### src/rtl/riscv_pkg.sv
// Shared RV32I fetch definitions: opcode constants, the NOP encoding and the
// fetch FSM state type used by instr_fetch_unit.
package riscv_pkg;

    localparam logic [6:0]  OP_LW     = 7'b0000011;
    localparam logic [6:0]  OP_SW     = 7'b0100011;
    localparam logic [6:0]  OP_R      = 7'b0110011;
    localparam logic [6:0]  OP_BEQ    = 7'b1100011;

    // addi x0,x0,0 -- presented before the first fetch completes
    localparam logic [31:0] INSTR_NOP = 32'h0000_0013;

    typedef enum logic [1:0] {
        IDLE,
        REQ,
        EXEC
    } fetch_state_t;

endpackage

### src/rtl/fetch_pc_reg.sv
// Program counter register with next-PC selection between the sequential
// address and a word-aligned branch target.
module fetch_pc_reg
    import riscv_pkg::*;
#(
    parameter int unsigned            XLEN     = 32,
    parameter logic [XLEN-1:0]        RESET_PC = '0
) (
    input  logic            clk,
    input  logic            rst_n,
    input  logic            advance,
    input  logic            pc_src,
    input  logic [XLEN-1:0] pc_target,
    output logic [XLEN-1:0] pc,
    output logic [XLEN-1:0] pc_plus4
);

    localparam logic [XLEN-1:0] WORD_MASK = {{(XLEN-2){1'b1}}, 2'b00};
    localparam logic [XLEN-1:0] FOUR      = {{(XLEN-3){1'b0}}, 3'b100};

    logic [XLEN-1:0] pc_next;

    // Sequential address wraps naturally at 2^XLEN; targets lose their low two bits
    always_comb begin
        pc_plus4 = pc + FOUR;
        pc_next  = pc_src ? (pc_target & WORD_MASK) : pc_plus4;
    end

    // PC only moves when the executing instruction retires
    always_ff @(posedge clk) begin
        if (!rst_n) begin
            pc <= RESET_PC;
        end else if (advance) begin
            pc <= pc_next;
        end
    end

endmodule

### src/rtl/instr_fetch_unit.sv
// Instruction fetch stage: PC, req/ack fetch from instruction memory,
// instruction register and decode-field slicing for the control unit.
// Optional retired-instruction counter enabled by defining FETCH_PERF_CNT_EN.
module instr_fetch_unit
    import riscv_pkg::*;
#(
    parameter int unsigned     XLEN     = 32,
    parameter logic [XLEN-1:0] RESET_PC = '0,
    parameter int unsigned     CNT_W    = 32
) (
    input  logic             clk,
    input  logic             rst_n,
    output logic             imem_req,
    output logic [XLEN-1:0]  imem_addr,
    input  logic             imem_ack,
    input  logic [31:0]      imem_rdata,
    input  logic             stall,
    input  logic             PCSrc,
    input  logic [XLEN-1:0]  pc_target,
    output logic             instr_valid,
    output logic [31:0]      instr,
    output logic [XLEN-1:0]  pc,
    output logic [XLEN-1:0]  pc_plus4,
    output logic [6:0]       op,
    output logic [2:0]       funct3,
    output logic             funct7_bit5,
    output logic [4:0]       rs1,
    output logic [4:0]       rs2,
    output logic [4:0]       rd
`ifdef FETCH_PERF_CNT_EN
    ,
    output logic [CNT_W-1:0] perf_retired
`endif
);

    fetch_state_t state;
    logic         advance;

    // An instruction retires on any unstalled EXEC cycle
    always_comb begin
        advance = (state == EXEC) && !stall;
    end

    fetch_pc_reg #(
        .XLEN     (XLEN),
        .RESET_PC (RESET_PC)
    ) u_pc_reg (
        .clk       (clk),
        .rst_n     (rst_n),
        .advance   (advance),
        .pc_src    (PCSrc),
        .pc_target (pc_target),
        .pc        (pc),
        .pc_plus4  (pc_plus4)
    );

    // Fetch FSM with registered req/valid and the instruction register
    always_ff @(posedge clk) begin
        if (!rst_n) begin
            state       <= IDLE;
            imem_req    <= 1'b0;
            instr_valid <= 1'b0;
            instr       <= INSTR_NOP;
        end else begin
            case (state)
                IDLE: begin
                    state    <= REQ;
                    imem_req <= 1'b1;
                end
                REQ: begin
                    if (imem_ack) begin
                        instr       <= imem_rdata;
                        state       <= EXEC;
                        imem_req    <= 1'b0;
                        instr_valid <= 1'b1;
                    end
                end
                EXEC: begin
                    if (!stall) begin
                        state       <= REQ;
                        imem_req    <= 1'b1;
                        instr_valid <= 1'b0;
                    end
                end
                default: begin
                    state       <= IDLE;
                    imem_req    <= 1'b0;
                    instr_valid <= 1'b0;
                end
            endcase
        end
    end

    // Fetch address is the PC itself; decode fields are plain slices of instr
    always_comb begin
        imem_addr   = pc;
        op          = instr[6:0];
        funct3      = instr[14:12];
        funct7_bit5 = instr[30];
        rs1         = instr[19:15];
        rs2         = instr[24:20];
        rd          = instr[11:7];
    end

`ifdef FETCH_PERF_CNT_EN
    // Retired-instruction counter, wraps at 2^CNT_W
    always_ff @(posedge clk) begin
        if (!rst_n) begin
            perf_retired <= '0;
        end else if (advance) begin
            perf_retired <= perf_retired + {{(CNT_W-1){1'b0}}, 1'b1};
        end
    end
`endif

endmodule

### config.mk
export PLATFORM = asap7
export DESIGN_NAME = instr_fetch_unit
export DESIGN_NICKNAME = d
export VERILOG_FILES = /design/src/rtl/riscv_pkg.sv /design/src/rtl/fetch_pc_reg.sv /design/src/rtl/instr_fetch_unit.sv
export SDC_FILE = /design/constraint.sdc
export NUM_CORES = 1
export LEC_CHECK = 0
export ABC_AREA = 1
export BUFFER_PORTS_ARGS = -buffer_cell BUFx2_ASAP7_75t_R
export CAP_MARGIN = 10
export CORE_MARGIN = 1.2
export CORE_UTILIZATION = 35
export CORNER = BC
export DETAILED_ROUTE_END_ITERATION = 7
export PLACE_DENSITY = 0.76
export SETUP_SLACK_MARGIN = 5.0
export SLEW_MARGIN = 25
export SYNTH_ARGS = -nofsm -noshare
export SYNTH_HDL_FRONTEND = slang
export SYNTH_SLANG_ARGS = --single-unit
### constraint.sdc
# times in ps, capacitances in fF
create_clock -name clk -period 190 [get_ports clk]
set_clock_uncertainty 5 [all_clocks]
set_input_delay 9.5 -clock clk [delete_from_list [all_inputs] [get_ports clk]]
set_output_delay 9.5 -clock clk [all_outputs]
set_load 2 [all_outputs]
==> results of run 1 <==
==> stage by stage <==
| step | utilization, % | worst slack [ps] |
|---|---|---|
| 4_1_cts | 55.37 | -51.07 |
| 2_1_floorplan | - | -4.114 |
| 6_report | 55.77 | -50.93 |
| 5_1_grt | 55.77 | -59.78 |
| 3_5_place_dp | 45.40 | -4.709 |
| 3_3_place_gp | 45.40 | -2.748 |
==> state kept, by name, summed over array words and instances (netlist names) <==
register / flops
instr: 32
state: 2
u_pc_reg.pc: 30
instr_valid: 1
==> cells by family (layout without fill, tap and decap cells) <==
| group | Yosys count | count (layout) | synth area share, % |
|---|---|---|---|
| flip-flops | 65 | 65 | 29.00 |
| other | 1 | 6 | 0.06693 |
| XOR/XNOR | 15 | 15 | 3.681 |
| AO/OA/AOI/OAI | 174 | 174 | 28.11 |
| buffers and inverters | 168 | 581 | 15.46 |
| AND/OR/NAND/NOR | 155 | 155 | 23.67 |
==> cell usage in the layout (no fill, tap or decap), types with 9 or more instances in the layout <==
cell type,instances
NAND2x1,47
DFFHQNx1,61
BUFx4,9
BUFx2,368
OAI21x1,11
AND2x2,15
INVx1,74
OA21x2,64
NOR2x1,41
AOI21x1,50
AO21x1,46
BUFx6f,19
NAND2x2,11
BUFx3,100
XOR2x2,15
AND3x1,10
==> power groups by stage <==
stage                     registers (mW)  logic [mW]  clock network, mW
after global placement             0.588       0.295                  0
after detailed placement           0.588       0.296                  0
after floorplan                    0.588       0.200                  0
final                              0.569       0.391              0.355
after CTS                          0.569       0.386              0.357
after global routing               0.570       0.408              0.373
==> synthesized netlist by cell type (5+ instances only) <==
master	instances	area [um^2]
OAI21x1	11	1.283
NOR3x1	8	1.283
OR2x2	8	0.6998
NOR2x2	7	1.021
BUFx3	5	0.4374
XOR2x2	15	2.406
BUFx2	83	6.051
DFFHQNx1	65	18.95
NOR2x1	42	3.674
AND2x2	15	1.312
NAND2x1	51	4.461
NAND2x2	7	1.021
AO21x1	46	4.024
NAND3x1	7	1.123
OA21x2	64	6.532
AND3x1	10	0.8748
AOI21x1	50	5.832
INVx1	78	3.412
==> routing by layer <==
layer | GRT usage, % | vias to the layer above | part of all wire (%)
M7 | 0 | - | 0
M6 | 0 | 0 | 0
M5 | 2.950 | 0 | 4.7
M4 | 4.818 | 108 | 13
M3 | 19.58 | 453 | 48
M2 | 18.85 | 3333 | 34
M1 | - | 2588 | -
==> final cells by class <==
| cell class | count | area, um^2 |
|---|---|---|
| clock buffer | 9 | 0.9185 |
| clock inverter | 6 | 0.5395 |
| fill | 878 | 81.25 |
| inverter | 79 | 3.528 |
| multi-input combinational | 344 | 36.93 |
| sequential | 65 | 19.01 |
| tap | 100 | 2.916 |
| tie | 6 | 0.2624 |
| timing repair buffer | 487 | 38.35 |
==> worst max path at each step <==
stage,start,endpoint,slack [ps]
floorplan,u_pc_reg.pc[2],u_pc_reg.pc[23],-4
global placement,u_pc_reg.pc[5],pc_plus4[22],-3
detailed placement,u_pc_reg.pc[5],pc_plus4[22],-5
CTS,u_pc_reg.pc[5],pc_plus4[20],-51
global route,u_pc_reg.pc[5],pc_plus4[30],-60
finish,u_pc_reg.pc[5],pc_plus4[30],-51
==> repair_timing <==
action / in CTS / in global routing
setup buffers: 30 / 9
endpoints found under the setup margin: 30 / 45
hold buffers: 177 / 0
resized for setup: 44 / 9
hold endpoints to repair: 65 / 0
pin swaps: 58 / 37
==> worst min-delay path, cell delays in order <==
cell,delay [ps]
BUFx2,10
BUFx2,12
AO21x1,13
AO21x1,12
AND3x1,10
==> impl_results.md, run 1 <==
* Drt pass-1 iters at 4
* CP Data Arrival Time at roughly 230 ps
* Hold wc startpoint: pc_target[4]
* Num CTS Buffers at 9
* Chip height at between 15 and 20 um
* IO Pins at approximately 230
* M4 WL at 264 um
* Endpoints failing hold at 0
* RR Startpoint: u_pc_reg.pc[5]
* DRC Markers at 0
* NetSw at between 0.4 and 0.5 mW
* Worst Path Max Fanout at 5
* Via count of the first global-routing pass at 6,598
* Final RePlAce weighted congestion at 0.5675
* Most frequent CP cell: BUFx6f
* Core area at around 180 um^2
* Min Hold Slack at 1.980 ps
* Synthesized flop and latch total at 65
* Antenna Nets Post-Route at 0
* CTS Sinks at 65
* Slowest CP cell: DFFHQNx1
* Area grow syn2layout at 56.78%
* ANT cells at 0
* Drt total wl at approximately 2000 um
* Levels on crit path at 8
* Final worst slack at -50.93 ps
* Worst path cell trace: NOR2x1, NAND2x2, BUFx6f, NOR3x2, BUFx3, AOI21x1, OR2x2, BUFx6f
* Comb pwr share at around 30%
* Relative slew slack at between 70% and 80%
* Die Footprint at between 200 and 300 um^2
* Total track usage at 9.493%
* Cell count after synthesis at 578
* Reg2Reg Depth at 9
* Switching portion of total power at around a third
* Primary FF master, synth: DFFHQNx1
* Fin area at a little over 100 um^2
* Net count, final at around 1,100
* VDD IR max at 5.154 mV
* Ratio of cells with drive above 1 in the final layout at 64.06%
* Vias at 6,482
* RSZ-0062 raised after global routing: true
* Failing checks: negative setup slack
* Worst-path clk slew at 18 ps
* Max_cap viols at 0
* Seq/Total Area, Yosys at roughly 29%
* Reg2reg end: u_pc_reg.pc[14]
* # setup viols final at 35
* Fin crit share at 126.8%
* TritonCTS clock tree: built
* PD cells at 12,840 nW/um^2
* Placed cell areas at between 80 and 90 um^2
* P_leak at a little over 70 nW
* DRT M2 WL at 686 um
* Wire per inst at 1.832 um
* Fin cells at between 1,000 and 1,500
* Initial drt markers at 34
* Clock power share at a little over a quarter
* Worst Hold End: u_pc_reg.pc[4]
* Worst skew pair latency at roughly 48 ps
* CTS root buffer: BUFx4
* Initial Util at between 30% and 40%
* Worst Tran Pin Value at a little over 80 ps
* Internal at between 0.9 and 1 mW
* Reg2Reg Setup Slack at -16 ps
* Worst hold path class: in -> reg
* Synth unique cells at 22
* Yosys Warn Count at 1
* Slowest stage delay, CP at 49 ps
* First-pass GRT wire length at around 3200 um
* Pin count of the biggest net entering global routing at 41
* Gr ovfl total at 0
* Total negative slack at -1121 ps
* Via density at around 5.9
* Critical Path RT at roughly 180 ps
* Final Max Slew Viols at 0
* Port Buffers at between 200 and 250
* Max frequency at a little over 4000 MHz
* Status: complete, but fails checks
* FFs w/ async S/R, synth at 0%
* Crit path buffers/inverters at 3
* Crit. End Element: output pin
* H-tree depth at 3
* Die W at ~16 um
* Sequential Power Share at a little over two fifths
* Bufs on Longest Clock Path at 2
* Post-DP HPWL at between 1000 and 1500 um
* WL M3 at 961 um
* Startpoint types: register
* Synthesized area at 65.35 um^2
* Std cell rows at 50
* Critical path's top delay family: simple AND/OR/NAND/NOR gates
* Hold depth at 5
* Syn_area_per_cell at around 0.11 um^2
* Min Tclk post-route at between 200 and 250 ps
* Post-placement cell count at approximately 870
* Crit path kind: reg -> out
* Power Total at 1.316 mW
Note: power is estimated with default switching activity, not from simulation.
==> inputs of run 2 (changes only) <==
Settings changed: PLACE_DENSITY 0.76 to 0.67, SLEW_MARGIN 25 to unset.
==> run 2 against run 1 <==
Effect of this change: the run still ends with negative setup slack unresolved; fmax about the same; routed wire length fell by 5.6%; sequential cell count unchanged; global-route usage down 0.47 points; clock power grew 20%; via count is 3.3% lower; largest power group unchanged.
==> impl_results.md, run 2 (same netlist as run 1, synthesis figures left out) <==
* VDD IR max at 5.620 mV (+9.0%)
* # setup viols final at 36 (+2.9%)
* Top reg by flops: instr
* RSZ-0062 raised after global routing: true
* CP startpoint: u_pc_reg.pc[5]
* Via count of the first global-routing pass at 6,348 (-3.8%)
* Port Buffers at 216 (unchanged)
* Pin count of the biggest net entering global routing at 35 (-15%)
* Core area at 183.7 um^2 (unchanged)
* Max frequency at 4149 MHz (about the same)
* TritonCTS clock tree: built
* Critical Path RT at 176 ps (about the same)
* Ratio of cells with drive above 1 in the final layout at 64.54% (+0.48 points)
* Crit. End Element: output pin
* Final RePlAce weighted congestion at 0.5466 (-3.7%)
* Bufs on Longest Clock Path at 2 (unchanged)
* Min Tclk post-route at 241.0 ps (+0.1141 ps)
* Comb pwr share at 27.9% (-1.9 points)
* Die Footprint at 258.1 um^2 (unchanged)
* Sequential cell area at 19.03 um^2 (about the same)
* NetSw at 0.4060 mW (-1.8%)
* Worst hold path class: in -> reg
* Net count, final at 1,065 (+0.38%)
* Multi-input gate area at 36.97 um^2 (+0.12%)
* PD cells at 13,380 nW/um^2 (+4.2%)
* First-pass GRT wire length at 3035 um (-4.7%)
* H-tree depth at 3 (unchanged)
* Wire per inst at 1.721 um (-6.1%)
* CTS Sinks at 65 (unchanged)
* Commonest non-fill, non-tap cell in the layout: BUFx2
* Total track usage at 9.019% (-0.47 points)
* Internal at 0.9728 mW (+7.8%)
* Worst skew pair latency at 47 ps (about the same)
* Via density at 5.696 (-3.7%)
* Chip height at 16.06 um (unchanged)
* Sequential Power Share at 41.3% (-1.9 points)
* Worst Tran Pin Value at 78.61 ps (-3.284 ps)
* Worst Path Max Fanout at 5 (unchanged)
* CP Data Arrival Time at 227 ps (about the same)
* Die W at 16.06 um (unchanged)
* Biggest regs: instr x32, u_pc_reg.pc x30, state x2
* Post-placement cell count at 874 (+0.23%)
* P_leak at 72.28 nW (+0.93%)
* Fin cells at 1,101 (+0.46%)
* IO Pins at 225 (unchanged)
* Gr ovfl total at 0 (unchanged)
* Power Total at 1.379 mW (+4.8%)
* Drt total wl at 1895 um (-5.6%)
* Antenna Nets Post-Route at 0 (unchanged)
* Clock power share at 30.8% (+3.8 points)
* Drt pass-1 iters at 2 (-2)
* ANT cells at 0 (unchanged)
* Area grow syn2layout at 57.72%
* Fin crit share at 126.9% (about the same)
* Crit path kind: reg -> out
* Std cell rows at 50 (unchanged)
* DRT M2 WL at 695 um (+1.3%)
* Status: complete, but fails checks
* DRC Markers at 0 (unchanged)
* Layout fillers at 979 (+12%)
* Max FFs per register at 32 (unchanged)
* Endpoints failing hold at 0 (unchanged)
* Post-DP HPWL at 1406 um (-1.4%)
* Final core utilization at 56.10% (+0.33 points)
* Most frequent cells in the layout: 370 x BUFx2, 107 x BUFx3, 73 x INVx1
* Fin area at 103.1 um^2 (+0.60%)
* Num CTS Buffers at 9 (unchanged)
* M4 WL at 279 um (+5.7%)
* RR Startpoint: u_pc_reg.pc[5]
* Switching portion of total power at 29.44% (-2.0 points)
* Min Hold Slack at 1.956 ps (-0.02411 ps)
* Hold wc startpoint: pc_target[7]
* Relative slew slack at 75.43% (+1.0 points)
* Failing checks: negative setup slack
* Final Max Slew Viols at 0 (unchanged)
* Final worst slack at -51.04 ps (-0.1141 ps)
* Initial drt markers at 47 (+38%)
* CTS root buffer: BUFx4
* WL M3 at 850 um (-12%)
* Initial Util at 35.57% (unchanged)
* Worst-path clk slew at 18 ps (about the same)
* Vias at 6,271 (-3.3%)
* Placed cell areas at 83.82 um^2 (+0.49%)
* Startpoint types: register
* Max_cap viols at 0 (unchanged)
* Total negative slack at -1144 ps (-23.19 ps)
* Pre-CTS setup slack at -4.307 ps (+0.4016 ps)
==> run 2: cell types whose count changed in the layout (fill, tap and decap cells not counted), sizes merged <==
cell  previous run  this run
INV             85        84
BUF            496       502
==> run 2: critical path, cell delays in order, from the launching register on <==
cell      delay [ps]
DFFHQNx1          50
NOR2x1            16
NAND2x2           22
BUFx6f            18
NOR3x2            14
BUFx3             18
XOR2x2            25
BUFx3             14
==> run 2: area by class of cell <==
class | count | share of cell area [%]
Timing Repair Buffer | 491 | 37.30
Clock inverter | 5 | 0.4244
Tie cell | 6 | 0.2546
Sequential cell | 65 | 18.46
Multi-Input combinational cell | 344 | 35.87
Inverter | 79 | 3.466
Clock buffer | 11 | 1.386
Tap cell | 100 | 2.829
==> run 2: path summary, 6_finish.rpt <==
| path | end | slack [ps] | cells past startpoint |
|---|---|---|---|
| worst max-delay path | pc_plus4[14] | -51 | 7 |
| worst min-delay path | u_pc_reg.pc[7] | 2 | 5 |
| worst max register to register | u_pc_reg.pc[14] | -17 | 9 |
| worst min register to register | instr_valid | 40 | 1 |
==> run 2: power groups by stage <==
stage / Combinational (mW) / Sequential (mW) / Clock, mW
2_1_floorplan: 0.200 / 0.588 / 0
3_3_place_gp: 0.295 / 0.588 / 0
3_5_place_dp: 0.296 / 0.588 / 0
4_1_cts: 0.379 / 0.570 / 0.431
5_1_grt: 0.403 / 0.571 / 0.446
6_report: 0.385 / 0.570 / 0.425
==> run 2: timing repair <==
action,4_1_cts,5_1_grt
hold buffers,178,0
endpoints found under the setup margin,34,48
gates resized for setup,33,18
endpoints found under the hold margin,65,0
setup buffers,19,14
pin swaps,29,43
==> run 2: layer usage <==
metal	vias up	global-route usage, %	share of wire (%)
M1	2598	-	-
M2	3164	19.16	37
M3	425	17.13	45
M4	84	5.313	15
M5	0	2.591	3.6
M6	0	0	0
M7	-	0	0
==> inputs of run 3 (changes only) <==
Settings changed: CORE_UTILIZATION 35 to 45, PLACE_DENSITY 0.67 to 0.81.
==> run 3 against run 2 <==
Effect of this change: the flow still finishes with violations (negative setup slack); largest cell class unchanged; final cell count fell by 0.45%; critical path type unchanged; core utilization rose by 17 points; routed wire length rose by 12%; critical endpoint is now pc_plus4[20]; highest routed layer unchanged.
==> impl_results.md, run 3 (same netlist as run 1, synthesis figures left out) <==
* Status: complete, but fails checks
* Failing checks: negative setup slack
* Worst Hold End: u_pc_reg.pc[5]
* Final worst slack at -51.99 ps (-0.9465 ps)
* CP startpoint: u_pc_reg.pc[2]
* Net count, final at 1,072 (+0.66%)
* Most frequent cells in the layout: 365 x BUFx2, 115 x BUFx3, 72 x INVx1
* Endpoints failing hold at 0 (unchanged)
* DRT M2 WL at 656 um (-5.6%)
* Worst skew pair latency at 48 ps (about the same)
* Via density at 6.159 (+8.1%)
* Reg2Reg Setup Slack at -15 ps (+2 ps)
* Min Hold Slack at 2.092 ps (+0.1361 ps)
* Top reg by flops: instr
* M4 WL at 295 um (+5.7%)
* Critical Path RT at 176 ps (about the same)
* Die Footprint at 208.8 um^2 (-19%)
* Commonest non-fill, non-tap cell in the layout: BUFx2
* P_leak at 74.73 nW (+3.4%)
* Worst-path clk slew at 18 ps (about the same)
* Drt total wl at 2125 um (+12%)
* Via count of the first global-routing pass at 6,685 (+5.3%)
* Final Max Slew Viols at 0 (unchanged)
* Std cell rows at 44 (-12%)
* Pin count of the biggest net entering global routing at 41 (+17%)
* Crit path kind: reg -> out
* Port Buffers at 216 (unchanged)
* Relative slew slack at 73.37% (-2.1 points)
* Die W at 14.45 um (-10%)
* Vias at 6,750 (+7.6%)
* Area grow syn2layout at 59.57%
* Reg2Reg Depth at 9 (unchanged)
* Wire per inst at 1.939 um (+13%)
* Ratio of cells with drive above 1 in the final layout at 64.88% (+0.35 points)
* IO Pins at 225 (unchanged)
* Bufs on Longest Clock Path at 2 (unchanged)
* Max FFs per register at 32 (unchanged)
* TritonCTS clock tree: built
* PD cells at 14,650 nW/um^2 (+9.5%)
* CP Data Arrival Time at 227 ps (about the same)
* Core area at 142.4 um^2 (-22%)
* VDD IR max at 4.808 mV (-14%)
* DRC Markers at 0 (unchanged)
* Initial drt markers at 66 (+40%)
* # setup viols final at 35 (-2.8%)
* Final RePlAce weighted congestion at 0.5568 (+1.9%)
* Drt pass-1 iters at 4 (+2)
* Num CTS Buffers at 9 (unchanged)
* RSZ-0062 raised after global routing: true
* Min Tclk post-route at 242.0 ps (+0.9465 ps)
* Fin crit share at 127.4% (+0.50 points)
* ANT cells at 0 (unchanged)
* Hold depth at 5 (unchanged)
* Initial Util at 45.88% (+10 points)
* Gr ovfl total at 0 (unchanged)
* CTS Sinks at 65 (unchanged)
* Worst Tran Pin Value at 85.21 ps (+6.606 ps)
* Max_cap viols at 0 (unchanged)
* Reg2reg end: u_pc_reg.pc[14]
* First-pass GRT wire length at 3200 um (+5.4%)
* Chip height at 14.45 um (-10%)
* WL M3 at 1082 um (+27%)
* Max frequency at 4132 MHz (-0.39%)
* Biggest regs: instr x32, u_pc_reg.pc x30, state x2
* Post-DP HPWL at 1394 um (-0.83%)
* Antenna Nets Post-Route at 0 (unchanged)
* Crit. End Element: output pin
* Final core utilization at 73.22% (+17 points)
* Worst hold path class: in -> reg
* CTS root buffer: BUFx4
* Startpoint types: register
* Total track usage at 11.95% (+2.9 points)
* Hold wc startpoint: pc_target[5]
* Worst Path Max Fanout at 5 (unchanged)
* H-tree depth at 3 (unchanged)
* RR Startpoint: u_pc_reg.pc[2]
==> run 3: cell types whose count changed in the layout (fill, tap and decap cells not counted), sizes merged <==
cell  before  now
BUF      502  511
INV       84   82
==> run 3: power breakdown <==
part           internal [mW]  total [mW]  switching [mW]
Sequential             0.554       0.570          0.0162
Clock                  0.344       0.563           0.219
Combinational          0.215       0.395           0.180
Total                   1.11        1.53           0.415
==> run 3: timing repair <==
| item | CTS | global route |
|---|---|---|
| gates resized for setup | 39 | 18 |
| endpoints found under the hold margin | 65 | 0 |
| pin swaps | 49 | 53 |
| hold buffers | 174 | 0 |
| setup buffers | 30 | 18 |
| setup endpoints to repair | 30 | 50 |
| gates cloned | 0 | 2 |
==> run 3: layout make-up <==
class                           count  area (um^2)
Clock inverter                      3       0.2479
Timing Repair Buffer              498        39.26
Fill cell                         611        38.14
Inverter                           79        3.572
Tie cell                            6       0.2624
Tap cell                           88        2.566
Multi-Input combinational cell    344        36.99
Clock buffer                       13        2.347
Sequential cell                    65        19.03
==> run 3: layer usage <==
metal | part of all wire (%) | track usage, %
M2 | 31 | 22.28
M7 | 0 | 0
M3 | 51 | 25.69
M6 | 0 | 0
M4 | 14 | 6.389
M5 | 4.3 | 3.688
==> run 3: metrics by stage <==
stage	cell area, um^2	setup TNS, ps	std cells	power (mW)	setup slack [ps]
detailed placement	83.09	-13.08	859	0.8829	-4.962
floorplan	65.71	-22.38	583	0.7880	-4.114
global placement	83.09	-1.522	859	0.8795	-0.6329
CTS	102.0	-1165	1079	1.510	-53.86
global route	104.3	-1441	1096	1.559	-60.73
finish	104.3	-1176	1096	1.528	-51.99
==> run 3: how the worst max path moves through the flow <==
stage	endpoint	slack, ps	cells past startpoint
global route	pc_plus4[20]	-61	8
floorplan	u_pc_reg.pc[23]	-4	8
finish	pc_plus4[20]	-52	8
global placement	pc_plus4[26]	-0.6	8
detailed placement	pc_plus4[22]	-5	8
CTS	pc_plus4[22]	-54	8
==> run 3: critical path: stages (launching register included) <==
cell and delay (ps):
DFFHQNx2 47, NOR2x2 17, NAND2x2 21, NOR2x2 17
NAND2x2 14, BUFx3 17, NOR3x1 10, OR2x2 19
BUFx3 14
